### src/rtl/ctrl_pkg.sv
// Shared encodings for the multi-cycle RV32 subset control sequencer.
package ctrl_pkg;

    localparam int unsigned OPC_W = 7;
    localparam int unsigned F3_W  = 3;
    localparam int unsigned ALU_W = 2;
    localparam int unsigned RET_W = 32;

    // Major opcodes of the supported subset
    localparam logic [OPC_W-1:0] OP_R      = 7'b0110011;
    localparam logic [OPC_W-1:0] OP_I      = 7'b0010011;
    localparam logic [OPC_W-1:0] OP_LOAD   = 7'b0000011;
    localparam logic [OPC_W-1:0] OP_STORE  = 7'b0100011;
    localparam logic [OPC_W-1:0] OP_BRANCH = 7'b1100011;
    localparam logic [OPC_W-1:0] OP_AUIPC  = 7'b0010111;

    // func3 values distinguishing the supported operations
    localparam logic [F3_W-1:0] F3_ADD  = 3'b000;
    localparam logic [F3_W-1:0] F3_AND  = 3'b111;
    localparam logic [F3_W-1:0] F3_OR   = 3'b110;
    localparam logic [F3_W-1:0] F3_WORD = 3'b010;
    localparam logic [F3_W-1:0] F3_BEQ  = 3'b000;
    localparam logic [F3_W-1:0] F3_BGE  = 3'b101;

    // ALU operation select driven to the datapath
    localparam logic [ALU_W-1:0] ALU_ADD = 2'b00;
    localparam logic [ALU_W-1:0] ALU_SUB = 2'b01;
    localparam logic [ALU_W-1:0] ALU_AND = 2'b10;
    localparam logic [ALU_W-1:0] ALU_OR  = 2'b11;

    // Sequencer states
    typedef enum logic [2:0] {
        ST_FETCH  = 3'd0,
        ST_DECODE = 3'd1,
        ST_EXEC   = 3'd2,
        ST_MEM    = 3'd3,
        ST_WB     = 3'd4,
        ST_TRAP   = 3'd5
    } state_e;

    // Decoded control set for one instruction
    typedef struct packed {
        logic             alu_src;
        logic [ALU_W-1:0] alu_ctrl;
        logic             mem_to_reg;
        logic             auipc;
        logic             beq;
        logic             bge;
        logic             is_load;
        logic             is_store;
    } ctrl_t;

    // Branches finish in EXEC without a writeback
    function automatic logic is_branch(input ctrl_t c);
        return c.beq | c.bge;
    endfunction

endpackage

### src/rtl/main_decoder.sv
// Combinational opcode/func3/func7 classifier producing the control set and a legal flag.
module main_decoder
    import ctrl_pkg::*;
(
    input  logic [OPC_W-1:0] opcode_i,
    input  logic [F3_W-1:0]  func3_i,
    input  logic             func7_i,
    output ctrl_t            ctrl_o,
    output logic             legal_o
);

    // Map each supported encoding to its control set; anything else is illegal
    always_comb begin
        ctrl_o  = '0;
        legal_o = 1'b0;
        case (opcode_i)
            OP_R: begin
                case (func3_i)
                    F3_ADD: begin
                        legal_o         = 1'b1;
                        ctrl_o.alu_ctrl = func7_i ? ALU_SUB : ALU_ADD;
                    end
                    F3_AND: begin
                        legal_o         = 1'b1;
                        ctrl_o.alu_ctrl = ALU_AND;
                    end
                    F3_OR: begin
                        legal_o         = 1'b1;
                        ctrl_o.alu_ctrl = ALU_OR;
                    end
                    default: legal_o = 1'b0;
                endcase
            end
            OP_I: begin
                if (func3_i == F3_ADD) begin
                    legal_o         = 1'b1;
                    ctrl_o.alu_src  = 1'b1;
                    ctrl_o.alu_ctrl = ALU_ADD;
                end
            end
            OP_LOAD: begin
                if (func3_i == F3_WORD) begin
                    legal_o           = 1'b1;
                    ctrl_o.alu_src    = 1'b1;
                    ctrl_o.alu_ctrl   = ALU_ADD;
                    ctrl_o.mem_to_reg = 1'b1;
                    ctrl_o.is_load    = 1'b1;
                end
            end
            OP_STORE: begin
                if (func3_i == F3_WORD) begin
                    legal_o         = 1'b1;
                    ctrl_o.alu_src  = 1'b1;
                    ctrl_o.alu_ctrl = ALU_ADD;
                    ctrl_o.is_store = 1'b1;
                end
            end
            OP_BRANCH: begin
                if (func3_i == F3_BEQ) begin
                    legal_o         = 1'b1;
                    ctrl_o.alu_ctrl = ALU_SUB;
                    ctrl_o.beq      = 1'b1;
                end else if (func3_i == F3_BGE) begin
                    legal_o         = 1'b1;
                    ctrl_o.alu_ctrl = ALU_SUB;
                    ctrl_o.bge      = 1'b1;
                end
            end
            OP_AUIPC: begin
                legal_o         = 1'b1;
                ctrl_o.alu_ctrl = ALU_ADD;
                ctrl_o.auipc    = 1'b1;
            end
            default: legal_o = 1'b0;
        endcase
    end

endmodule

### src/rtl/multicycle_ctrl.sv
// Multi-cycle FETCH/DECODE/EXEC/MEM/WB sequencer for the RV32 subset datapath.
// Strobes are decoded from the state register (ir_en also follows rom_rdy);
// the control set is registered at DECODE and held until the pc_en cycle.
module multicycle_ctrl
    import ctrl_pkg::*;
#(
    parameter int unsigned MEM_TIMEOUT = 16,
    parameter int unsigned TO_W        = 5
) (
    input  logic             clk,
    input  logic             rst_n,
    input  logic [OPC_W-1:0] opcode,
    input  logic [F3_W-1:0]  func3,
    input  logic             func7,
    output logic             rom_req,
    input  logic             rom_rdy,
    output logic             ir_en,
    output logic             pc_en,
    output logic             MemtoReg,
    output logic             ALUSrc,
    output logic             RegWrite,
    output logic             beq,
    output logic             bge,
    output logic             auipc,
    output logic [ALU_W-1:0] ALUCtrl,
    output logic             mem_rd,
    output logic             mem_wr,
    input  logic             mem_ack,
    output logic             halt,
    output logic             illegal,
    output logic             bus_err,
    output logic [RET_W-1:0] retired
);

    // Last MEM wait cycle before the bus-error trap
    localparam logic [TO_W-1:0] TO_LAST = TO_W'(MEM_TIMEOUT - 1);

    state_e           state_q,   state_d;
    ctrl_t            ctrl_q,    ctrl_d;
    logic [TO_W-1:0]  to_cnt_q,  to_cnt_d;
    logic             illegal_q, illegal_d;
    logic             bus_err_q, bus_err_d;
    logic [RET_W-1:0] retired_q, retired_d;

    ctrl_t dec_ctrl;
    logic  dec_legal;

    main_decoder u_main_decoder (
        .opcode_i (opcode),
        .func3_i  (func3),
        .func7_i  (func7),
        .ctrl_o   (dec_ctrl),
        .legal_o  (dec_legal)
    );

    // State and bookkeeping registers; synchronous reset beats every other event
    always_ff @(posedge clk) begin
        if (!rst_n) begin
            state_q   <= ST_FETCH;
            ctrl_q    <= '0;
            to_cnt_q  <= '0;
            illegal_q <= 1'b0;
            bus_err_q <= 1'b0;
            retired_q <= '0;
        end else begin
            state_q   <= state_d;
            ctrl_q    <= ctrl_d;
            to_cnt_q  <= to_cnt_d;
            illegal_q <= illegal_d;
            bus_err_q <= bus_err_d;
            retired_q <= retired_d;
        end
    end

    // Next-state logic and per-state strobes
    always_comb begin
        state_d   = state_q;
        ctrl_d    = ctrl_q;
        to_cnt_d  = to_cnt_q;
        illegal_d = illegal_q;
        bus_err_d = bus_err_q;
        retired_d = retired_q;
        rom_req   = 1'b0;
        ir_en     = 1'b0;
        pc_en     = 1'b0;
        RegWrite  = 1'b0;
        mem_rd    = 1'b0;
        mem_wr    = 1'b0;
        halt      = 1'b0;

        case (state_q)
            ST_FETCH: begin
                // Held off while reset is asserted so every strobe reads 0
                rom_req = rst_n;
                ir_en   = rst_n & rom_rdy;
                if (rom_rdy) begin
                    state_d = ST_DECODE;
                end
            end
            ST_DECODE: begin
                if (dec_legal) begin
                    ctrl_d  = dec_ctrl;
                    state_d = ST_EXEC;
                end else begin
                    illegal_d = 1'b1;
                    state_d   = ST_TRAP;
                end
            end
            ST_EXEC: begin
                if (is_branch(ctrl_q)) begin
                    pc_en   = 1'b1;
                    state_d = ST_FETCH;
                end else if (ctrl_q.is_load || ctrl_q.is_store) begin
                    to_cnt_d = '0;
                    state_d  = ST_MEM;
                end else begin
                    state_d = ST_WB;
                end
            end
            ST_MEM: begin
                mem_rd = ctrl_q.is_load;
                mem_wr = ctrl_q.is_store;
                if (mem_ack) begin
                    // An ack on the last allowed cycle still completes the access
                    to_cnt_d = '0;
                    if (ctrl_q.is_store) begin
                        pc_en   = 1'b1;
                        state_d = ST_FETCH;
                    end else begin
                        state_d = ST_WB;
                    end
                end else if (to_cnt_q == TO_LAST) begin
                    to_cnt_d  = '0;
                    bus_err_d = 1'b1;
                    state_d   = ST_TRAP;
                end else begin
                    to_cnt_d = to_cnt_q + TO_W'(1);
                end
            end
            ST_WB: begin
                RegWrite = 1'b1;
                pc_en    = 1'b1;
                state_d  = ST_FETCH;
            end
            ST_TRAP: begin
                halt = 1'b1;
            end
            default: begin
                state_d = ST_FETCH;
            end
        endcase

        // Retirement closes the instruction and releases its control set
        if (pc_en) begin
            retired_d = retired_q + RET_W'(1);
            ctrl_d    = '0;
        end
        if (state_d == ST_TRAP) begin
            ctrl_d = '0;
        end
    end

    // Datapath controls straight from the held control set
    assign ALUSrc   = ctrl_q.alu_src;
    assign ALUCtrl  = ctrl_q.alu_ctrl;
    assign MemtoReg = ctrl_q.mem_to_reg;
    assign auipc    = ctrl_q.auipc;
    assign beq      = ctrl_q.beq;
    assign bge      = ctrl_q.bge;
    assign illegal  = illegal_q;
    assign bus_err  = bus_err_q;
    assign retired  = retired_q;

endmodule
### config.mk
export PLATFORM = asap7
export DESIGN_NAME = multicycle_ctrl
export DESIGN_NICKNAME = d
export VERILOG_FILES = /design/src/rtl/ctrl_pkg.sv /design/src/rtl/main_decoder.sv /design/src/rtl/multicycle_ctrl.sv
export SDC_FILE = /design/constraint.sdc
export NUM_CORES = 1
export LEC_CHECK = 0
export ABC_AREA = 1
export BUFFER_PORTS_ARGS = -buffer_cell BUFx2_ASAP7_75t_R
export CAP_MARGIN = 10
export CORE_MARGIN = 1
export CORE_UTILIZATION = 35
export CORNER = WC
export DETAILED_ROUTE_END_ITERATION = 7
export PLACE_DENSITY = 0.64
export SKIP_LAST_GASP = 1
export SLEW_MARGIN = 25
export SYNTH_ARGS = -nofsm -noshare
export SYNTH_HDL_FRONTEND = slang
export SYNTH_SLANG_ARGS = --single-unit
### constraint.sdc
# times in ps, capacitances in fF
create_clock -name clk -period 750 [get_ports clk]
set_clock_uncertainty 20 [all_clocks]
set_input_delay 112.5 -clock clk [delete_from_list [all_inputs] [get_ports clk]]
set_output_delay 112.5 -clock clk [all_outputs]
set_load 1 [all_outputs]
==> metrics, run 1 <==
Setup WS post-layout 159.2 ps; Yosys cell types 26; Worst Hold Depth 1; Mapped Area 48.13 um2; pwr dens 2124 mW/mm2; hold path endpoint retired[20]; Core Footprint 135.4 um2; postcts setup bufs 0; drt total wl 908 um; CTS H-tree depth 2; Die H 13.73 um; effective utilization at floorplan 0.3554; max-slew violations 0; Least-Margin Pin Slew 199.2 ps; Comb pwr share 0.117; crit-path leading delay family simple AND/OR/NAND/NOR gates; Sw Ratio 0.2600; largest net degree at the start of global routing 21; first-pass GRT wire length 1478 um; share of post-route cells with drive strength above 1 0.2893; count leader, synth NOR2x1; synthesized area per cell 0.1146 um2; Async SR Flop Fraction 0; clock share of power 0.339; Cells after DPL 555; status completed; clk slew on worst S/H paths 44 ps; flop and latch count out of synthesis 50; Die W 13.73 um; io pins 63; CTS tree done; max-cap viol count 0; worst path bufs/invs 2; Req. time, crit path 618 ps; Main synth FF type DFFHQNx1; Num CTS Buffers 5; sequential power share 0.544; Hold WC Path Type reg -> reg; Diodes inserted 0; setup_tns 0 ps; M2 WL 386 um; # nets final 491; sequential share of the synthesized area 0.3029; WL per Instance 1.613 um; routed wl M4 67 um; Iter 0 DRT Violations 57; num rows 43; vias in the first global route 3277; reg2reg start state_q[2]; Filler cells 719; area leader, netlist DFFHQNx1; Tot GR Track Use 0.05989; Post-CTS Hold Fix Bufs 0; Peak VDD IR 822.8 uV; synth top area cells DFFHQNx1 (30%), NOR2x1 (12%), NAND2x1 (7.3%); reg2reg end retired[20]; clk sinks 50; DR pass1 iterations 3; Syn Nets 435; Worst slew margin 0.3776; P&R area growth vs syn 14.12%; post-route non-filler standard cell count 563; sw power 0.00003033 W; crit path launch type flip-flop; Crit path largest cell delay 120 ps; most frequent cells after synthesis NOR2x1 (65), INVx1 (63), DFFHQNx1 (50), NAND2x1 (40), AND3x1 (35); Setup Crit Path Kind reg -> out; Worst R2R Path Depth 9; Critical Path Fanout Max 16; Final Wtd Congestion 0.5255; final hold violation count 0; unrepaired setup endpoints after global routing no; Pleak 695.3 nW; Via Count 3452; Crit path arrival time 458 ps; Yosys top cell area share 0.3029; Syn Inst Count 420; post_cts resized 0; Place WS 171.0 ps; fin crit share 0.7877; Fmax 1.693 GHz; Final ANT Viol Nets 0; final setup vio count 0; DR vias/cell 6.131; post-layout minimum cycle time 590.8 ps; hpwl dp 741.6 um; worst path cell trace INVx1 -> OR3x1 -> NAND2x2 -> BUFx2; worst reg-to-reg setup slack 167 ps; CTS Root Cell BUFx4; WL M3 424 um; Yosys warnings 1; DIE AREA 188.4 um2; min-delay src retired[20]; P_int 0.00008561 W; Skew-Pair Late Insertion Delay 89 ps; Port Buffers 62; Crit. End Element output port; DRC 0; total congestion overflow 0; slowest stage cell, crit path DFFHQNx1; clk buf depth 2
metal layers:
metal	vias to the layer above	global-route usage	part of all wire
M1	1437	-	-
M2	1819	0.1351	0.43
M3	158	0.1158	0.47
M4	38	0.02289	0.074
M5	0	0.01847	0.033
M6	0	0	0
M7	-	0	0
worst reg2reg max path, stage delays in order (launching register included):
cell and delay [ps]:
DFFHQNx1 121, NAND2x2 52, NOR2x1 41, AOI21x1 34, NAND2x2 57, INVx2 84
NOR3x1 67, NAND2x1 41, OAI21x1 22, AOI21x1 24
area by class of cell:
class | count | area (um2) | share of cell area
clock buffer | 7 | 0.9185 | 0.01672
sequential | 50 | 14.58 | 0.2655
tap | 86 | 2.508 | 0.04566
timing repair buffer | 63 | 4.593 | 0.08362
inverter | 75 | 3.470 | 0.06318
clock inverter | 1 | 0.07290 | 0.001327
multi-input combinational | 281 | 28.78 | 0.5240
logic make-up (layout without fill, tap and decap cells):
group,count (synthesis),after routing,share of synthesized area
flops,50,50,0.3029
simple gates,206,206,0.4165
buf+inv,89,146,0.09906
xor+xnor,2,2,0.006665
compound gates,73,73,0.1748
state kept, by name (all words and copies together) (netlist names):
signal    cells
to_cnt_q      5
state_q       3
ALUCtrl       2
bus_err       1
ALUSrc        1
retired      32
MemtoReg      1
bge           1
auipc         1
ctrl_q        1
beq           1
illegal       1
power groups by stage:
stage	sequential [W]	clock [W]	combinational (W)
floorplan	0.0000661	0	0.0000112
global placement	0.0000661	0	0.0000137
detailed placement	0.0000662	0	0.0000138
CTS	0.0000634	0.0000401	0.0000138
global route	0.0000634	0.0000425	0.0000145
finish	0.0000634	0.0000396	0.0000137
cells in the final DEF, fill, tap and decap left out, types with 2 or more instances in the layout:
cell and n:
NAND3x1 11, AOI21x1 29, BUFx10 2, INVx1 62, OR4x1 3, INVx2 13, NOR3x1 4, NOR2x1 65
OR3x1 3, XOR2x2 2, AO21x1 8, NAND2x2 5, OAI21x1 17, BUFx2 63, AND3x1 35, OA211x2 3
AOI211x1 3, NOR2x2 5, AND2x2 27, OA21x2 11, BUFx4 5, NAND2x1 40, DFFHQNx1 50, AND4x1 7
worst max path at each step:
stage                   to  cells after the start        from  slack [ps]
5_1_grt              pc_en                      6  state_q[1]         134
3_5_place_dp   retired[20]                      9  state_q[2]         171
6_report             pc_en                      4  state_q[0]         159
3_3_place_gp   retired[20]                      9  state_q[2]         187
2_1_floorplan  retired[17]                     10  state_q[2]         277
4_1_cts              pc_en                      6  state_q[1]         157
through the flow:
stage	utilization	area, um2	hold slack (ps)	total power, W
finish	0.4056	54.92	67.47	0.0001166
global route	0.4056	54.92	71.69	0.0001204
CTS	0.4056	54.92	68.54	0.0001174
detailed placement	0.3983	53.93	68.52	0.00007997
global placement	0.3983	53.93	68.00	0.00007979
floorplan	-	48.13	65.30	0.00007727
(Power assumes the default switching activity.)
==> run 2, diff against run 1 <==
- clock period: 750 -> 598 ps (I/O delays scaled with it)
==> run 2 against run 1 <==
Compared with the run above: worst setup slack got worse by 92 ps; clock power decreased by 3%; core utilization increased by 0.22 points; final cell count increased by 1.1%; count of clock-buffer cells in the layout decreased by 1; highest routed layer unchanged.
==> metrics, run 2 (synthesis results as in run 1) <==
post_cts resized 0; max layer used M5; slowest stage cell, crit path DFFHQNx1; worst path bufs/invs 2; WL M3 439 um; worst path cell trace INVx2 -> NAND2x2 -> NOR2x1 -> AOI21x1 -> NAND2x2 -> BUFx2 -> AND3x1 -> AND3x1 -> OA21x2; status completed; setup_tns 0 ps; DIE AREA 188.4 um2; final hold violation count 0; Hold WC Path Type in -> reg; PnR Total Power 0.0001361 W; most frequent cells in the layout BUFx2 (70), NOR2x1 (65), INVx1 (62); Crit. End Element flip-flop; Via Count 3450; clk buf depth 2; Num CTS Buffers 5; Die H 13.73 um; Setup Crit Path Kind reg -> reg; Iter 0 DRT Violations 56; io pins 63; pwr dens 2465 mW/mm2; Die W 13.73 um; largest net degree at the start of global routing 21; P&R area growth vs syn 14.72%; Tot GR Track Use 0.06129; WL per Instance 1.592 um; DRC 0; Worst slew margin 0.3913; num rows 43; most common cell after layout, fill and taps aside BUFx2; M2 WL 373 um; fin crit share 0.8871; DR vias/cell 6.063; unrepaired setup endpoints after global routing no; Port Buffers 62; Final Wtd Congestion 0.5308; DP Area 54.15 um2; vias in the first global route 3391; Critical Path Fanout Max 10; Final ANT Viol Nets 0; routed wl M4 61 um; Place WS 64.07 ps; max FFs per register 32; clk slew on worst S/H paths 42 ps; # nets final 499; Pleak 703.9 nW; Crit path largest cell delay 114 ps; crit-path leading delay family simple AND/OR/NAND/NOR gates; Peak VDD IR 872.0 uV; Core Footprint 135.4 um2; CTS tree done; post-route cell area 55.21 um2; crit path launch type flip-flop; Skew-Pair Late Insertion Delay 87 ps; Crit path arrival time 578 ps; Req. time, crit path 645 ps; Post-CTS Hold Fix Bufs 0; hold slack 50.06 ps; clk sinks 50; first-pass GRT wire length 1523 um; effective utilization at floorplan 0.3554; Fmax 1.885 GHz; max-cap viol count 0; Least-Margin Pin Slew 194.8 ps; drt total wl 906 um; Diodes inserted 0; post-layout minimum cycle time 530.5 ps; total congestion overflow 0; max-slew violations 0; hpwl dp 724.4 um; DR pass1 iterations 4; CTS Root Cell BUFx4; final setup vio count 0; CTS H-tree depth 2; share of post-route cells with drive strength above 1 0.2981; Setup WS post-layout 67.53 ps
-- run 2: repair_timing --
item / in CTS / in global routing
pin swaps: 0 / 1
setup endpoints to repair: 1 / 1
setup buffers: 0 / 7
-- run 2: cell type report --
cell class | count | area [um2]
flip-flops and latches | 50 | 14.58
fillers | 745 | 80.20
repair buffers | 71 | 5.249
inverters | 75 | 3.470
multi-input cells | 281 | 28.78
clock buffers | 6 | 0.6269
well taps | 86 | 2.508
-- run 2: routing by layer --
| layer | vias up | global-route usage |
|---|---|---|
| M7 | - | 0 |
| M6 | 0 | 0 |
| M5 | 0 | 0.01825 |
| M4 | 37 | 0.02560 |
| M3 | 133 | 0.1213 |
| M2 | 1829 | 0.1334 |
| M1 | 1451 | - |
-- run 2: path summary, 6_finish.rpt --
kind                                  start  slack [ps]  cells past startpoint     endpoint
worst max-delay path             state_q[1]          68                      9   retired[8]
worst min-delay path                  rst_n          50                      3  retired[24]
worst max register to register   state_q[1]          68                      9   retired[8]
worst min register to register  retired[24]          68                      1  retired[24]
-- run 2: report_power, final --
group | leakage [nW] | internal (W) | switching (W) | total, W
Sequential | 126 | 0.0000785 | 0.000000991 | 0.0000796
Combinational | 568 | 0.00000651 | 0.0000111 | 0.0000182
Clock | 10.1 | 0.0000143 | 0.0000240 | 0.0000383
-- run 2: worst min-delay path: stages --
cell and delay [ps]:
BUFx2 56, OAI21x1 21, AOI21x1 13
-- run 2: stage by stage --
step	cells	util
2_1_floorplan	420	-
3_5_place_dp	557	0.3999
6_report	569	0.4077
4_1_cts	562	0.4040
5_1_grt	569	0.4077
3_3_place_gp	557	0.3999
==> run 3, diff against run 2 <==
- ABC_AREA: 1 -> not set
==> run 3 against run 2 <==
Compared with the run above: count of clock-buffer cells in the layout grew 2; largest cell class unchanged; first-iteration DRC count up 57%; total power rose by 2.0%; fmax grew 0.37%; final cell count is 15% lower; wire length fell by 17%; critical endpoint is now pc_en; global-route usage is 0.34 points lower; critical path depth down 3; non-clock buffer count is 4 lower; die area fell by 12%; core utilization up 1.3 points; synthesized area fell by 14%.
==> metrics, run 3 <==
Sw Ratio 0.2346; Mapped Area 41.20 um2; hold path endpoint retired[1]; DR pass1 iterations 3; Skew-Pair Late Insertion Delay 83 ps; largest net degree at the start of global routing 32; Least-Margin Pin Slew 213.5 ps; Worst slew margin 0.3329; Port Buffers 62; final setup vio count 0; status completed; most frequent cells after synthesis INVx1 (60), DFFHQNx1 (50), AND3x1 (27), AND2x2 (26), OR3x1 (20); Final Wtd Congestion 0.5063; clk sinks 50; P&R area growth vs syn 16.07%; Crit path arrival time 419 ps; max-slew violations 0; WL per Instance 1.560 um; DR vias/cell 6.104; Setup Crit Path Kind reg -> out; Die W 12.85 um; total congestion overflow 0; Hold WC Path Type in -> reg; unrepaired setup endpoints after global routing no; Critical Path Fanout Max 7; synthesized area per cell 0.1184 um2; DIE AREA 165.1 um2; final hold violation count 0; drt total wl 752 um; Post-CTS Hold Fix Bufs 0; most frequent cells in the layout BUFx2 (67), INVx1 (60), DFFHQNx1 (50); clk slew on worst S/H paths 41 ps; Pleak 686.9 nW; Num CTS Buffers 5; worst path cell trace INVx1 -> AND2x2 -> OA21x2 -> NOR2x1 -> INVx2 -> BUFx2; DRC 0; share of post-route cells with drive strength above 1 0.3787; Main synth FF type DFFHQNx1; clock share of power 0.325; Via Count 2942; count leader, synth INVx1; Syn Inst Count 348; Tot GR Track Use 0.05786; area leader, netlist DFFHQNx1; crit-path leading delay family flip-flops; Core Footprint 113.7 um2; post_cts resized 0; vias in the first global route 2872; reg2reg start state_q[2]; fin crit share 0.8838; Peak VDD IR 1504 uV; first-pass GRT wire length 1284 um; CTS Root Cell BUFx4; pwr dens 2905 mW/mm2; postcts setup bufs 0; most common cell after layout, fill and taps aside BUFx2; sw power 0.00003259 W; Crit path largest cell delay 118 ps; Die H 12.85 um; worst reg-to-reg setup slack 78 ps; reg2reg end retired[17]; Crit. End Element output port; worst path bufs/invs 3; sequential share of the synthesized area 0.3539; Yosys cell types 32; Final ANT Viol Nets 0; Worst Hold Depth 2; crit path launch type flip-flop; Cells after DPL 474; Diodes inserted 0; Worst R2R Path Depth 8; synth top area cells DFFHQNx1 (35%), INVx1 (6.4%), AND3x1 (5.7%); Async SR Flop Fraction 0; max FFs per register 32; Yosys top cell area share 0.3539; CTS H-tree depth 2; clk buf depth 2; Syn Nets 363; slowest stage cell, crit path DFFHQNx1; hpwl dp 588.5 um; CTS tree done; Fmax 1.892 GHz; Yosys warnings 1; post-route non-filler standard cell count 482; setup_tns 0 ps; io pins 63; post-layout minimum cycle time 528.5 ps; max-cap viol count 0; Iter 0 DRT Violations 88; final core utilization 0.4205; Comb pwr share 0.105; PnR Total Power 0.0001389 W; sequential power share 0.570; min-delay src rst_n; # nets final 418; effective utilization at floorplan 0.3623; P_int 0.0001056 W; Req. time, crit path 488 ps; flop and latch count out of synthesis 50; num rows 39
[run 3: changes by cell type after synthesis, sizes merged, moves of 13 or more]
cell,change
AOI21,-28
INV,-13
NOR2,-56
XNOR2,+20
OR3,+18
NAND2,-29
[run 3: through the flow]
step / worst slack, ps / instance area (um2) / hold WS (ps)
after floorplan: 113.5 / 41.20 / 64.88
after global placement: 73.91 / 46.92 / 68.37
after detailed placement: 63.34 / 46.92 / 68.01
after CTS: 65.30 / 47.82 / 34.74
after global routing: 48.21 / 47.82 / 33.54
final: 69.49 / 47.82 / 36.36
[run 3: layout make-up]
type,count,area [um2]
fill,626,65.90
tap,78,2.274
timing repair buffer,67,4.899
clock buffer,8,0.9040
inverter,62,2.741
multi-input combinational,217,22.42
sequential,50,14.58
[run 3: how the worst max path moves through the flow]
| stage | from | to | slack (ps) | cells after the start |
|---|---|---|---|---|
| final | state_q[2] | pc_en | 69 | 6 |
| after CTS | state_q[2] | pc_en | 65 | 6 |
| after global routing | state_q[2] | pc_en | 48 | 6 |
| after floorplan | state_q[1] | retired[11] | 113 | 8 |
| after global placement | opcode[2] | bge | 74 | 9 |
| after detailed placement | opcode[2] | MemtoReg | 63 | 9 |
[run 3: kinds of logic (layout without fill, tap and decap cells)]
logic type,after synthesis,count (layout),share of synthesized area
compound gates,44,44,0.1129
xor+xnor,20,20,0.08174
buf+inv,81,137,0.1019
flops,50,50,0.3539
simple gates,153,153,0.3496
[run 3: power by group through the flow]
stage	clock [W]	combinational, W	sequential, W
floorplan	0	0.0000109	0.0000826
finish	0.0000451	0.0000145	0.0000792
detailed placement	0	0.0000147	0.0000826
global placement	0	0.0000146	0.0000826
CTS	0.0000456	0.0000147	0.0000792
global route	0.0000480	0.0000155	0.0000792
[run 3: routing by layer]
metal | vias to the layer above | share of wire | routed length (um) | global-route usage
M5 | 0 | 0.024 | 18 | 0.01497
M4 | 28 | 0.096 | 72 | 0.02586
M2 | 1539 | 0.41 | 308 | 0.1287
M3 | 134 | 0.47 | 351 | 0.1134
M1 | 1241 | - | - | -
M6 | 0 | 0 | 0 | 0
M7 | - | 0 | 0 | 0
